===== src/rtl/loc_datapath_pkg.sv =====
// Shared constants for the location datapath: coordinate/location widths
// and the 2-bit move-direction encoding.
package loc_datapath_pkg;

  localparam int COORD_W = 4;
  localparam int LOC_W   = 8;

  localparam logic [1:0] DIR_YDEC = 2'b00;
  localparam logic [1:0] DIR_XINC = 2'b01;
  localparam logic [1:0] DIR_XDEC = 2'b10;
  localparam logic [1:0] DIR_YINC = 2'b11;

endpackage


===== src/rtl/loc_stack.sv =====
// LIFO of 8-bit locations with a combinational top-of-stack view.
// Pop has priority over push; pushes into a full stack are dropped.
module loc_stack
  import loc_datapath_pkg::*;
#(
  parameter int STACK_DEPTH = 256
) (
  input  logic             clk,
  input  logic             rst,
  input  logic             push,
  input  logic             pop,
  input  logic [LOC_W-1:0] locIn,
  output logic [LOC_W-1:0] locOut,
  output logic             empStck
);

  localparam int AW = (STACK_DEPTH > 1) ? $clog2(STACK_DEPTH) : 1;
  localparam int CW = $clog2(STACK_DEPTH + 1);

  logic [LOC_W-1:0] mem [STACK_DEPTH];
  logic [CW-1:0]    count;
  logic             full;
  logic             wr_en;

  assign full    = (count == CW'(STACK_DEPTH));
  assign empStck = (count == '0);
  assign wr_en   = !rst && !pop && push && !full;

  always_ff @(posedge clk) begin
    if (rst) begin
      count <= '0;
    end else if (pop) begin
      if (!empStck) count <= count - CW'(1);
    end else if (wr_en) begin
      count <= count + CW'(1);
    end
  end

  // Contents are not reset; only the count defines what is live.
  always_ff @(posedge clk) begin
    if (wr_en) mem[AW'(count)] <= locIn;
  end

  assign locOut = empStck ? '0 : mem[AW'(count - CW'(1))];

endmodule


===== src/rtl/loc_datapath.sv =====
// Location datapath: x/y registers, a 4-bit +/-1 adder on the selected axis,
// wrap detection, and a stack for backtracking to saved locations.
module loc_datapath
  import loc_datapath_pkg::*;
#(
  parameter int STACK_DEPTH = 256
) (
  input  logic             clk,
  input  logic             rst,
  input  logic             rgLd,
  input  logic [1:0]       dir,
  input  logic             push,
  input  logic             pop,
  input  logic             adderEn,
  output logic             cntReach,
  output logic             empStck,
  output logic [LOC_W-1:0] nxtLoc,
  output logic [LOC_W-1:0] curLoc
);

  logic [COORD_W-1:0] x_q, y_q;
  logic               sl;
  logic [COORD_W-1:0] coord;
  logic [COORD_W-1:0] step;
  logic [COORD_W-1:0] sum;
  logic [LOC_W-1:0]   stack_top;

  assign curLoc = {x_q, y_q};

  // Directions 01/10 move along x, 00/11 along y; dir[0] picks the sign.
  assign sl    = dir[1] ^ dir[0];
  assign coord = sl ? x_q : y_q;
  assign step  = dir[0] ? 4'h1 : 4'hF;
  assign sum   = adderEn ? (coord + step) : '0;

  assign cntReach = ((coord + {3'b000, dir[0]}) == 4'h0);

  loc_stack #(
    .STACK_DEPTH(STACK_DEPTH)
  ) u_stack (
    .clk    (clk),
    .rst    (rst),
    .push   (push),
    .pop    (pop),
    .locIn  (curLoc),
    .locOut (stack_top),
    .empStck(empStck)
  );

  always_comb begin
    nxtLoc = curLoc;
    if (rst)                nxtLoc = '0;
    else if (pop)           nxtLoc = stack_top;
    else if (adderEn && sl) nxtLoc = {sum, y_q};
    else if (adderEn)       nxtLoc = {x_q, sum};
  end

  always_ff @(posedge clk) begin
    if (rst) begin
      x_q <= '0;
      y_q <= '0;
    end else if (rgLd) begin
      x_q <= nxtLoc[7:4];
      y_q <= nxtLoc[3:0];
    end
  end

endmodule


===== config.mk =====
export PLATFORM = asap7
export DESIGN_NAME = loc_datapath
export DESIGN_NICKNAME = d
export VERILOG_FILES = /design/src/rtl/loc_datapath_pkg.sv /design/src/rtl/loc_stack.sv /design/src/rtl/loc_datapath.sv
export SDC_FILE = /design/constraint.sdc
export NUM_CORES = 2
export LEC_CHECK = 0
export CORE_MARGIN = 1.2
export CORE_UTILIZATION = 55
export CORNER = WC
export DETAILED_ROUTE_END_ITERATION = 12
export DONT_BUFFER_PORTS = 1
export PLACE_DENSITY = 0.8
export SYNTH_ARGS = -nofsm -noshare
export SYNTH_HDL_FRONTEND = slang
export SYNTH_SLANG_ARGS = --single-unit

===== constraint.sdc =====
# times in ps, capacitances in fF
create_clock -name clk -period 700 [get_ports clk]
set_input_delay 140 -clock clk [delete_from_list [all_inputs] [get_ports clk]]
set_output_delay 140 -clock clk [all_outputs]
set_load 0.5 [all_outputs]

==> flow_results.org <==
** Global routing
- Entering global routing, the biggest net connects 82 pins.
- Total global routing track utilization :: 0.165
- Global-route congestion overflow total :: 0
- The number of global-route vias before repair was 97700.
- The first global-routing pass estimated 59700 um of wire.

** Drt
- Across all layers, the routed design uses 114000 vias.
- Violation count after the first detailed-routing iteration :: 3326
- TritonRoute pass-1 iters :: 5
- Total length of routed M3 wires :: 20100 um
- Total wirelength of the detailed-routed design :: 42000 um
- In this run the remaining antenna-violating nets after routing total 0.
- After detailed routing, the wire length on M2 is 12000 um.
- Detail-routed net length per standard cell :: 3.42 um
- Drt drc :: 0
- Dividing the detail-routed via count by the number of cells gives 9.26.
- Routed length on M4 :: 7940 um

** Synthesis
- Biggest area consumer among synthesized cells :: DFFHQNx1_ASAP7_75t_R
- Post-Synthesis Mean Instance Area :: 0.128 sq um
- Warnings, synthesis :: 1
- Top-count cell post-synth :: DFFHQNx1_ASAP7_75t_R
- Number of flip-flops and latches in the synthesized netlist :: 2065
- Among all flip-flop cells after synthesis, the most frequent one is DFFHQNx1_ASAP7_75t_R.
- List of most frequent post-synthesis cells :: 2065 x DFFHQNx1_ASAP7_75t_R, 1320 x NAND2x1_ASAP7_75t_R, 1106 x OA21x2_ASAP7_75t_R
- Cell types occupying the most area after synthesis :: DFFHQNx1_ASAP7_75t_R 41%, AOI21x1_ASAP7_75t_R 8.0%, NAND2x1_ASAP7_75t_R 7.9%
- Async SR Flop Fraction :: 0
- In the synthesized netlist, the number of instances is 11500.
- Syn Nets :: 11500
- In this run the cell area of the synthesized design comes to 1470 sq um.
- The share of the Yosys chip area taken by registers is 0.410.
- Synthesis instantiated 41 different standard cells from the library.
- The share of synthesized area in the top cell type comes to 0.410.

** Final layout
- In the final layout, the share of cells above drive strength 1 is 0.326.
- Finished layout cell area :: 1600 sq um
- Compared with the post-synthesis result, the final layout area differs by 9.02%.
- The layout has 12000 filler cells.
- Final #Nets :: 11600
- Final Util :: 0.605
- Antenna cell count :: 0

** Clocking
- The later pin in the worst-skew pair is clocked with a latency of 155 ps.
- Clock-pin slew was measured on the worst setup and hold paths at 24 ps.
- Number of clock buffers inserted by TritonCTS :: 111
- Largest buffer count on any clock path :: 3
- CTS placed an instance of BUFx16f_ASAP7_75t_R at the clock tree root.
- TritonCTS built the clock tree.
- The clock tree synthesis step divided the H-tree into 3 levels.
- Clock sink total :: 2065

** Timing
- Setup WS post-layout :: -301 ps
- Shortest period the worst path allows :: 1001 ps
- Final count of pins violating max slew :: 44
- The hold violation count in the final report is 0.
- In the finished design, the share of the clock period the worst path needs comes to 1.43.
- Skew final :: 22.5 ps
- For the pin with the worst max-slew slack, the measured transition is 345 ps.
- Derived from the worst setup path, the maximum achievable clock frequency is 999 MHz.
- RSZ-0062 raised after global routing :: yes
- On the final layout, the worst hold slack is 18.8 ps.
- Setup violations remaining at the end of the flow were counted as 1698.
- Headroom to the max-slew limit came out at -0.0770.

** Placed design
- Post-detail-place hpwl :: 27700 um
- OpenSTA, run right after detailed placement, puts the worst setup slack at -140 ps.
- Once placement finished, the instance area stood at 1500 sq um.
- Number of buffers added on ports :: 0
- Routability-driven placement finished with a final weighted congestion of 0.660.

** Floorplanning
- The die covers 2920 sq um.
- The floorplan step defined a core boundary enclosing 2650 sq um.
- Number of top-level pins :: 26
- Measured along the x axis, the die boundary spans 54.1 um.
- Measured along the y axis, the die boundary spans 54.1 um.
- After floorplanning, the core was divided into 190 placement rows.
- Initial Util :: 0.555

** Worst setup path
- Sort of element at the end of the critical path :: output pin
- At the worst endpoint, the required time is 560 ps.
- The most critical setup path has its startpoint at u_stack.count[0].
- Startpoint kind of the worst setup timing path :: register
- Launch point of the worst reg-to-reg path :: u_stack.count[1]
- Path type of the worst setup path :: reg2out
- Signal arrival time at the worst endpoint :: 861 ps
- Crit path max fanout :: 56

** Run
- Across the run, the number of max-cap violations was 0.

** Outcome
- Result of the run :: finished, violations left
- The final reports fail on max-slew violations, negative setup slack.

** Power
- Standby leakage power :: 23000 nW
- IR Drop Worst-Case VDD :: 7460 uV
- In this run the power density over the cells is 7280 nW/um^2.

** Min path
- Type of the tightest min-delay check :: in2reg
- In this run the most critical hold path is launched from rgLd.
## where the power goes
group,switching [mW],leakage [nW],internal (mW)
Clock,0.995,1420,1.57
Combinational,3.25,15300,2.59
Sequential,0.119,6260,3.11
Total,4.36,23000,7.27
## layout by cell type (no fill, tap or decap), drive strengths merged
cell type,count
OR3,321
OAI21,10
INV,930
NOR2,41
OA31,4
OA21,1106
AO22,3
AO33,2
AO32,43
CKINVDC,9
XOR2,4
AO21,1028
OR2,17
AO31,4
AOI221,9
OAI22,20
OA211,874
DFFHQN,2065
AND3,1097
OA33,57
AND2,165
OA22,7
AOI21,1008
AOI22,7
AND4,29
AOI211,5
NAND2,1429
OR5,4
XNOR2,22
AND5,10
FA,1
AO221,35
NAND3,1
BUF,1334
OR4,17
## worst max-delay path: stages, from the launching register on
cell and delay [ps]:
DFFHQNx3_ASAP7_75t_R 133, BUFx6f_ASAP7_75t_R 49, BUFx6f_ASAP7_75t_R 38, OA211x2_ASAP7_75t_R 109
OR3x1_ASAP7_75t_R 51, AND3x1_ASAP7_75t_R 40, OA33x2_ASAP7_75t_R 61, AO21x1_ASAP7_75t_R 32
AND2x2_ASAP7_75t_R 35, AO32x1_ASAP7_75t_R 60, AND2x4_ASAP7_75t_R 41
## repair_timing
| item | CTS | global route |
|---|---|---|
| endpoints found under the hold margin | 4 | 0 |
| endpoints found under the setup margin | 1667 | 1687 |
| gates cloned | 30 | 20 |
| setup buffers | 36 | 30 |
| hold buffers | 2 | 0 |
| pin swaps | 35 | 30 |
| gates resized for setup | 299 | 157 |
## state kept, by name, indices dropped and copies added, names as in the netlist
signal and flops:
u_stack.count 9, y_q 4, x_q 4, u_stack.mem 2048
## area by class of cell
class / count / area (sq um) / share of cell area
clock inverters: 23 / 3.94 / 0.00246
multi-input cells: 7380 / 742 / 0.464
clock buffers: 181 / 62.1 / 0.0388
well taps: 572 / 16.7 / 0.0104
inverters: 916 / 41.1 / 0.0257
flip-flops and latches: 2065 / 602 / 0.376
repair buffers: 1153 / 133 / 0.0828
## kinds of logic (layout without fill, tap and decap cells)
| logic type | after synthesis | after routing | synth area share |
|---|---|---|---|
| flops | 2065 | 2065 | 0.410 |
| buf+inv | 2038 | 2273 | 0.0876 |
| xor+xnor | 25 | 26 | 0.00273 |
| simple gates | 3129 | 3131 | 0.192 |
| compound gates | 4222 | 4222 | 0.308 |
| fa+ha+maj | 1 | 1 | 0.000139 |
## metal layers
metal,global-route usage,part of all wire,vias up
M4,0.0633,0.19,1171
M1,-,-,39800
M6,0.00410,0.0040,16
M7,0.00200,0.0016,-
M5,0.0430,0.041,106
M3,0.334,0.48,11100
M2,0.362,0.29,61500
## through the flow
step | TNS, ps | total power, mW | instances
finish | -134385 | 11.7 | 12300
global route | -145085 | 11.8 | 12300
CTS | -63796 | 11.4 | 12200
detailed placement | -76960 | 8.72 | 12000
global placement | -69482 | 8.69 | 12000
floorplan | -34.4 | 6.93 | 11500
## worst paths after layout
| path | end | slack (ps) | depth (start not counted) |
|---|---|---|---|
| setup reg to reg | u_stack.mem[12][3] | -110 | 17 |
| hold reg to reg | u_stack.mem[129][3] | 76 | 1 |
| setup / recovery | nxtLoc[5] | -301 | 10 |
| hold / removal | y_q[1] | 19 | 2 |
Note: power is estimated with default switching activity, not from simulation.
